**config.mk**
```make
export PLATFORM = ihp-sg13g2
export DESIGN_NAME = force_accumulator_writer
export DESIGN_NICKNAME = d
export VERILOG_FILES = /design/src/rtl/force_accumulator_writer.sv
export SDC_FILE = /design/constraint.sdc
export NUM_CORES = 1
export LEC_CHECK = 0
export BUFFER_PORTS_ARGS = -buffer_cell sg13g2_buf_2
export CAP_MARGIN = 40
export CORE_MARGIN = 20
export CORE_UTILIZATION = 50
export CTS_CLUSTER_DIAMETER = 120
export DETAILED_ROUTE_END_ITERATION = 16
export PLACE_DENSITY = 0.68
export SYNTH_ARGS = -nofsm -noshare
export SYNTH_HDL_FRONTEND = slang
export SYNTH_SLANG_ARGS = --single-unit
export TNS_END_PERCENT = 5
```
**constraint.sdc**
```tcl
create_clock -name clk -period 3.6 [get_ports clk]
set_input_delay 0.72 -clock clk [delete_from_list [all_inputs] [get_ports clk]]
set_output_delay 0.72 -clock clk [all_outputs]
set_load 0.005 [all_outputs]
```
**src/rtl/force_accumulator_writer.sv**
```systemverilog
// Sums NEIGHBOR_NUM consecutive pair forces per home particle and writes the
// saturated total to the home-indexed force BRAM port, pulsing done after HOME_NUM writes.
module force_accumulator_writer #(
    parameter int DATA_WIDTH     = 32,
    parameter int NEIGHBOR_NUM   = 512,
    parameter int NEIGHBOR_WIDTH = 9,
    parameter int HOME_NUM       = 512,
    parameter int HOME_WIDTH     = 9,
    parameter int ACC_WIDTH      = 41
) (
    input  logic                         clk,
    input  logic                         rst_n,
    input  logic                         start,
    input  logic signed [DATA_WIDTH-1:0] force_in_x,
    input  logic signed [DATA_WIDTH-1:0] force_in_y,
    input  logic signed [DATA_WIDTH-1:0] force_in_z,
    input  logic                         force_in_valid,
    output logic                         force_wr_en,
    output logic [HOME_WIDTH-1:0]        force_wr_addr,
    output logic signed [DATA_WIDTH-1:0] force_wr_data_x,
    output logic signed [DATA_WIDTH-1:0] force_wr_data_y,
    output logic signed [DATA_WIDTH-1:0] force_wr_data_z,
    output logic                         busy,
    output logic                         done,
    output logic                         sat_flag,
    output logic                         drop_flag
);

    localparam logic [1:0] ST_IDLE  = 2'd0;
    localparam logic [1:0] ST_ACCUM = 2'd1;
    localparam logic [1:0] ST_DONE  = 2'd2;

    localparam logic [NEIGHBOR_WIDTH-1:0] NBR_LAST  = NEIGHBOR_WIDTH'(NEIGHBOR_NUM - 1);
    localparam logic [HOME_WIDTH-1:0]     HOME_LAST = HOME_WIDTH'(HOME_NUM - 1);

    // Signed DATA_WIDTH limits expressed at accumulator width.
    localparam logic signed [ACC_WIDTH-1:0] MAX_ACC =
        {{(ACC_WIDTH-DATA_WIDTH+1){1'b0}}, {(DATA_WIDTH-1){1'b1}}};
    localparam logic signed [ACC_WIDTH-1:0] MIN_ACC =
        {{(ACC_WIDTH-DATA_WIDTH+1){1'b1}}, {(DATA_WIDTH-1){1'b0}}};

    function automatic logic ovf(input logic signed [ACC_WIDTH-1:0] v);
        return (v > MAX_ACC) || (v < MIN_ACC);
    endfunction

    function automatic logic signed [DATA_WIDTH-1:0] sat(input logic signed [ACC_WIDTH-1:0] v);
        if (v > MAX_ACC)
            return MAX_ACC[DATA_WIDTH-1:0];
        else if (v < MIN_ACC)
            return MIN_ACC[DATA_WIDTH-1:0];
        else
            return v[DATA_WIDTH-1:0];
    endfunction

    logic [1:0]                    state_q, state_d;
    logic [NEIGHBOR_WIDTH-1:0]     nbr_cnt_q, nbr_cnt_d;
    logic [HOME_WIDTH-1:0]         home_cnt_q, home_cnt_d;
    logic signed [ACC_WIDTH-1:0]   acc_x_q, acc_x_d, acc_y_q, acc_y_d, acc_z_q, acc_z_d;
    logic                          wr_en_q, wr_en_d;
    logic [HOME_WIDTH-1:0]         wr_addr_q, wr_addr_d;
    logic signed [DATA_WIDTH-1:0]  wr_x_q, wr_x_d, wr_y_q, wr_y_d, wr_z_q, wr_z_d;
    logic                          sat_q, sat_d;
    logic                          drop_q, drop_d;

    logic signed [ACC_WIDTH-1:0]   ext_x, ext_y, ext_z;
    logic signed [ACC_WIDTH-1:0]   sum_x, sum_y, sum_z;

    assign ext_x = {{(ACC_WIDTH-DATA_WIDTH){force_in_x[DATA_WIDTH-1]}}, force_in_x};
    assign ext_y = {{(ACC_WIDTH-DATA_WIDTH){force_in_y[DATA_WIDTH-1]}}, force_in_y};
    assign ext_z = {{(ACC_WIDTH-DATA_WIDTH){force_in_z[DATA_WIDTH-1]}}, force_in_z};
    assign sum_x = acc_x_q + ext_x;
    assign sum_y = acc_y_q + ext_y;
    assign sum_z = acc_z_q + ext_z;

    always_comb begin
        state_d    = state_q;
        nbr_cnt_d  = nbr_cnt_q;
        home_cnt_d = home_cnt_q;
        acc_x_d    = acc_x_q;
        acc_y_d    = acc_y_q;
        acc_z_d    = acc_z_q;
        wr_en_d    = 1'b0;
        wr_addr_d  = wr_addr_q;
        wr_x_d     = wr_x_q;
        wr_y_d     = wr_y_q;
        wr_z_d     = wr_z_q;
        sat_d      = sat_q;
        drop_d     = drop_q;
        case (state_q)
            ST_IDLE: begin
                if (start) begin
                    state_d    = ST_ACCUM;
                    nbr_cnt_d  = '0;
                    home_cnt_d = '0;
                    acc_x_d    = '0;
                    acc_y_d    = '0;
                    acc_z_d    = '0;
                    sat_d      = 1'b0;
                    drop_d     = 1'b0;
                end else if (force_in_valid) begin
                    drop_d = 1'b1;
                end
            end
            ST_ACCUM: begin
                if (force_in_valid) begin
                    if (nbr_cnt_q == NBR_LAST) begin
                        // Last pair of this home: emit the total and restart the sum
                        // so the next cycle's pair can stream in without a bubble.
                        wr_en_d    = 1'b1;
                        wr_addr_d  = home_cnt_q;
                        wr_x_d     = sat(sum_x);
                        wr_y_d     = sat(sum_y);
                        wr_z_d     = sat(sum_z);
                        sat_d      = sat_q | ovf(sum_x) | ovf(sum_y) | ovf(sum_z);
                        acc_x_d    = '0;
                        acc_y_d    = '0;
                        acc_z_d    = '0;
                        nbr_cnt_d  = '0;
                        home_cnt_d = home_cnt_q + HOME_WIDTH'(1);
                        if (home_cnt_q == HOME_LAST)
                            state_d = ST_DONE;
                    end else begin
                        acc_x_d   = sum_x;
                        acc_y_d   = sum_y;
                        acc_z_d   = sum_z;
                        nbr_cnt_d = nbr_cnt_q + NEIGHBOR_WIDTH'(1);
                    end
                end
            end
            ST_DONE: begin
                state_d = ST_IDLE;
                if (force_in_valid)
                    drop_d = 1'b1;
            end
            default: state_d = ST_IDLE;
        endcase
    end

    always_ff @(posedge clk or negedge rst_n) begin
        if (!rst_n) begin
            state_q    <= ST_IDLE;
            nbr_cnt_q  <= '0;
            home_cnt_q <= '0;
            acc_x_q    <= '0;
            acc_y_q    <= '0;
            acc_z_q    <= '0;
            wr_en_q    <= 1'b0;
            wr_addr_q  <= '0;
            wr_x_q     <= '0;
            wr_y_q     <= '0;
            wr_z_q     <= '0;
            sat_q      <= 1'b0;
            drop_q     <= 1'b0;
        end else begin
            state_q    <= state_d;
            nbr_cnt_q  <= nbr_cnt_d;
            home_cnt_q <= home_cnt_d;
            acc_x_q    <= acc_x_d;
            acc_y_q    <= acc_y_d;
            acc_z_q    <= acc_z_d;
            wr_en_q    <= wr_en_d;
            wr_addr_q  <= wr_addr_d;
            wr_x_q     <= wr_x_d;
            wr_y_q     <= wr_y_d;
            wr_z_q     <= wr_z_d;
            sat_q      <= sat_d;
            drop_q     <= drop_d;
        end
    end

    assign force_wr_en     = wr_en_q;
    assign force_wr_addr   = wr_addr_q;
    assign force_wr_data_x = wr_x_q;
    assign force_wr_data_y = wr_y_q;
    assign force_wr_data_z = wr_z_q;
    assign busy            = (state_q == ST_ACCUM);
    assign done            = (state_q == ST_DONE);
    assign sat_flag        = sat_q;
    assign drop_flag       = drop_q;

endmodule

```
* Word-level counts from Yosys, hierarchy flattened
Index checks and enable logic that the tools add are counted.
Cells by class: $add $sub $neg 5, magnitude comparators 6, equal/unequal tests 8, multiplexer cells 38, bitwise gates (word level) 3, reductions and logical operators 10
Operators with widths (count):
- $mux W41 | 7
- $pmux W41 S2 | 3
- $mux W32 | 6
- $add A41 B32 Y41 | 3
- $gt A41 B32 Y1 const B | 3
- $lt A41 B32 Y1 const B | 3
- $mux W9 | 5
- $pmux W9 S2 | 2
- $add A9 B1 Y9 const B | 2
- $eq A9 B9 Y1 const B | 2
- $mux W1 | 8
- $mux W2 | 4
- $reduce_and A4 Y1 | 2
- $reduce_and A3 Y1 | 2
- $ne A2 B1 Y1 const B | 2
- $ne A2 B2 Y1 const B | 2
- $pmux W1 S2 | 2
- $pmux W2 S2 | 1
- $reduce_bool A2 Y1 | 2
- $logic_or A1 B1 Y1 | 3
- $or A1 B1 Y1 | 3
- $eq A2 B1 Y1 const B | 1
- $eq A2 B2 Y1 const B | 1
- $logic_not A2 Y1 | 1
Storage, ports and cells: register bits after elaboration 251, bits of input ports 100, output and inout bits 110, word-level logic and storage cells 83

* Logic depth before layout (Yosys ltp)
depth in word-level cells 9, depth in mapped cells 20, mapped depth without buffers 13

* Worst setup path before layout
OpenSTA, ideal clock, no wires.
path type in2reg, start in force_in_z[0], end reg wr_z_q[27] (netlist: force_wr_data_z[27]), setup time 0.128 ns, arrival time 2.805 ns, slack 0.668 ns, stages 20, path buffers 7, cell sequence buf_4 > a22oi_1 > o21ai_1 > buf_2 > a221oi_1 > nor4_2 > a221oi_1 > buf_4 > a21oi_1 > buf_2 > or4_1 > and4_1 > buf_1 > nor4_1 > nand3b_1 > nor3_2 > buf_8 > buf_16 > a21oi_1 > o21ai_1
On the way: cells in the longest elaborated chain, start to end 4
Ends and longest elaborated chain:
- from (decl) | line 16 | input logic signed [DATA_WIDTH-1:0] force_in_z,
- $add A41 B32 Y41 (*) | line 73 | assign sum_z = acc_z_q + ext_z;
- $lt A41 B32 Y1 | line 49 | else if (v < MIN_ACC)
- $mux W32 | line 49
- $mux W32 (*) | line 47 | if (v > MAX_ACC)
- to (signal assigned) | line 165 | wr_z_q <= wr_z_d;
- to (decl) | line 61 | logic signed [DATA_WIDTH-1:0] wr_x_q, wr_x_d, wr_y_q, wr_y_d, wr_z_q, wr_z_d;
Every way passes the cells marked *; elsewhere a longest branch is shown, timed or not. A chain may end at the register's enable or synchronous reset.

* Final worst setup path
start in force_in_y[22], end reg wr_y_q[20] (netlist: force_wr_data_y[20])
On the way: cells in the longest elaborated chain, start to end 4
Ends and longest elaborated chain:
- from (decl) | line 15 | input logic signed [DATA_WIDTH-1:0] force_in_y,
- $add A41 B32 Y41 (*) | line 72 | assign sum_y = acc_y_q + ext_y;
- $lt A41 B32 Y1 | line 49
- $mux W32 | line 49
- $mux W32 (*) | line 47
- to (signal assigned) | line 164 | wr_y_q <= wr_y_d;
- to (decl) | line 61
Marked as above.

==> run metrics <==
Metal4 Routed Length=3.35 mm; worst relative slew slack=82.2%; Post-route DRC=0; Congestion Overflow GR=0; largest net degree at the start of global routing=9; unrepaired setup endpoints after global routing=no; switching power=roughly 0.0048 W; H-tree depth=3; Post-CTS Resized=0; CTS buffer count=41; die width=between 300 and 400 µm; CTS tree=done; RePlAce Congestion=around 0.55; Placeable Area=just over 0.07 mm²; Clock Sinks=between 200 and 300; skew final=slightly below 0.01 ns; min-delay src=acc_x_q[22]; share of cells above drive strength 1=a little under an eighth; static leakage=2270 nW; Non-Filler Instances=2,787; Slew @ Worst Pin=0.446 ns; post-detailed-route wirelength per cell=around 28 µm; Final setup viols=0; total number of yosys warnings=1; pre-CTS WS=0.116 ns; Metal3 Wirelength=approximately 36 mm; Netlist cell types=41; GRT Total Usage=10.4%; Avg Inst Size Synth=between 10 and 15 µm²; TritonRoute pass-1 iters=5; Gate Count Post-Synth=approximately 2,700; Post-DP HPWL=62.4 mm; Register-to-Register Path Depth=13; Clk Latency, worst-skew pair=between 0.3 and 0.4 ns; count of final hold-check violations=0; vias in the first global route=18,560; root buf cell=buf_8; Metal2 wire length=around 39 mm; total setup buffers inserted after CTS=0; r2r endpoint=force_wr_data_y[20]; first-pass GRT wire length=between 100 and 150 mm; WHS Endpoint=acc_x_q[22]; maximum vdd drop=between 8 and 9 mV; Clk network pwr share=between 10% and 20%; Filler cells=roughly 4,100; number of antenna violations at the first check in global routing=0; Setup CP Type=in2reg; IO Pins=210; worst reg2reg path startpoint=acc_y_q[23]; TNS Setup=0 ns; DR top layer=Metal5; Final #Nets=slightly below 3,000; Chip Height=a little over 300 µm; starting density of the core=between 50% and 60%; Seq cells post-synth=between 200 and 300; PortBufs=around 210; top cell type by total area after synthesis=dfrbpq_1; Sw Share=a little under two fifths; hold path cells=2; fmax=between 300 and 400 MHz; Longest Clk Path Bufs=3; commonest non-fill, non-tap cells in the layout=o21ai_1, nand2_1, dfrbpq_1, buf_2, buf_1; ys flop type=dfrbpq_1; Reg power frac=40.0%; Core Rows=70; Placed Instances=approximately 2,700; worst hold-check path type=reg2reg; period utilization=89.1%; Routed Antenna Nets=0; Clk pin slew, worst setup/hold paths=0.03 ns; commonest non-fill, non-tap cell in the layout=o21ai_1; Layout Utilization=between 50 and 60%; startpoint type of the worst setup path=primary input; WP data arrival=roughly 3.4 ns; Detailed Route Iter0 Violations=between 1,000 and 1,500; Tapcell Cnt=0; main area contributors after synthesis=dfrbpq_1, o21ai_1, xnor2_1; hold_buf cts=0; Layout area overhead=4.33%; Yosys top cell area share=~34%; synthesized cell area=approximately 0.036 mm²; DR vias/cell=roughly 6.7; max-fanout violation count=0; Power Dens Cells=347 mW/mm²; ANT cells=0; post-synthesis sequential area ratio=approximately 34%; Max-Cap Viols=0; total wire length=about 78 mm; post-route setup slack=about 0.39 ns; via count=about 19,000; total power=about 0.013 W; Crit Path Max Fanout=8; Combinational Power Share=roughly 42%; Pint=~0.0083 W; setup slack, reg-to-reg=around 0.65 ns; status=finished, final reports clean; crit end category=flip-flop; Final Max Tran Viols=0; WP data required=3.78 ns; DIE AREA=0.0959 mm²; Final Critical Period=~3.2 ns; syn_nets=2,782
-- stage by stage --
stage	cell area [µm²]	hold WS, ns
2_1_floorplan	36300	0.251
3_3_place_gp	36200	0.269
3_5_place_dp	36200	0.274
4_1_cts	37900	0.282
5_1_grt	37900	0.290
6_report	37900	0.278
-- power by group through the flow --
stage          Sequential (W)  Clock, W  Combinational, W
2_1_floorplan         0.00477         0           0.00517
3_3_place_gp          0.00525         0           0.00535
3_5_place_dp          0.00528         0           0.00546
4_1_cts               0.00525   0.00236           0.00549
5_1_grt               0.00534   0.00248           0.00616
6_report              0.00526   0.00233           0.00556
-- flip-flops by register name (all words and copies together), names as in the netlist --
register,count
home_cnt_q,9
nbr_cnt_q,9
acc_z_q,41
acc_x_q,41
sat_flag,1
acc_y_q,41
force_wr_addr,9
drop_flag,1
force_wr_data_y,32
force_wr_data_x,32
force_wr_en,1
force_wr_data_z,32
state_q,2
-- logic make-up after synthesis --
kind of cell	synth area share [%]
compound gates	20.9
flops	33.8
mux	1.56
xor+xnor	9.51
buf+inv	12.5
simple gates	21.8
-- cell usage after synthesis, types with 2 or more instances --
master	number
a21o_1	70
a21o_2	2
a21oi_1	129
a21oi_2	25
a221oi_1	48
a22oi_1	136
and2_1	42
and3_1	17
and3_2	2
and4_1	10
and4_2	2
buf_1	250
buf_16	12
buf_2	47
buf_4	18
buf_8	22
dfrbpq_1	251
inv_1	175
mux2_1	29
mux2_2	2
nand2_1	263
nand2b_1	60
nand3_1	69
nand3b_1	11
nand4_1	32
nor2_1	174
nor2_2	2
nor2b_1	30
nor3_1	71
nor3_2	4
nor4_1	20
nor4_2	8
o21ai_1	326
or2_1	55
or3_1	14
or4_1	12
or4_2	2
xnor2_1	157
xor2_1	81
-- worst max-delay path: stages --
cell      delay, ns
buf_2          0.09
xnor2_1        0.17
nor4_2         0.20
nand4_1        0.22
nor3_1         0.19
a221oi_1       0.25
o21ai_1        0.28
xor2_1         0.20
nor3_1         0.12
a21oi_1        0.06
or4_1          0.25
a21oi_2        0.28
buf_1          0.26
a22oi_1        0.09
-- how the worst max path moves through the flow --
stage	from	end	slack, ns	cells after the start
final	force_in_y[22]	force_wr_data_y[20]	0.39	14
after global routing	force_in_y[23]	force_wr_data_y[20]	0.22	14
after CTS	force_in_y[22]	force_wr_data_y[20]	0.45	14
after detailed placement	force_in_y[22]	force_wr_data_y[25]	0.12	14
after global placement	force_in_y[23]	force_wr_data_y[20]	0.19	14
after floorplan	force_in_z[0]	force_wr_data_z[27]	0.67	20
-- per-layer routing --
| metal | vias up | global-route usage, % |
|---|---|---|
| Metal5 | - | 0 |
| Metal4 | 10 | 0.265 |
| Metal2 | 8673 | 25.0 |
| Metal3 | 591 | 17.2 |
| Metal1 | 9433 | - |
-- layout make-up --
cell class | instances | area (µm²) | share of cell area [%]
clock inverters | 2 | 16.3 | 0.0431
inverters | 176 | 960 | 2.53
flip-flops and latches | 251 | 12300 | 32.4
multi-input cells | 1906 | 19500 | 51.5
clock buffers | 41 | 1660 | 4.39
repair buffers | 411 | 3460 | 9.12
Power figures use the tool's default switching activity.
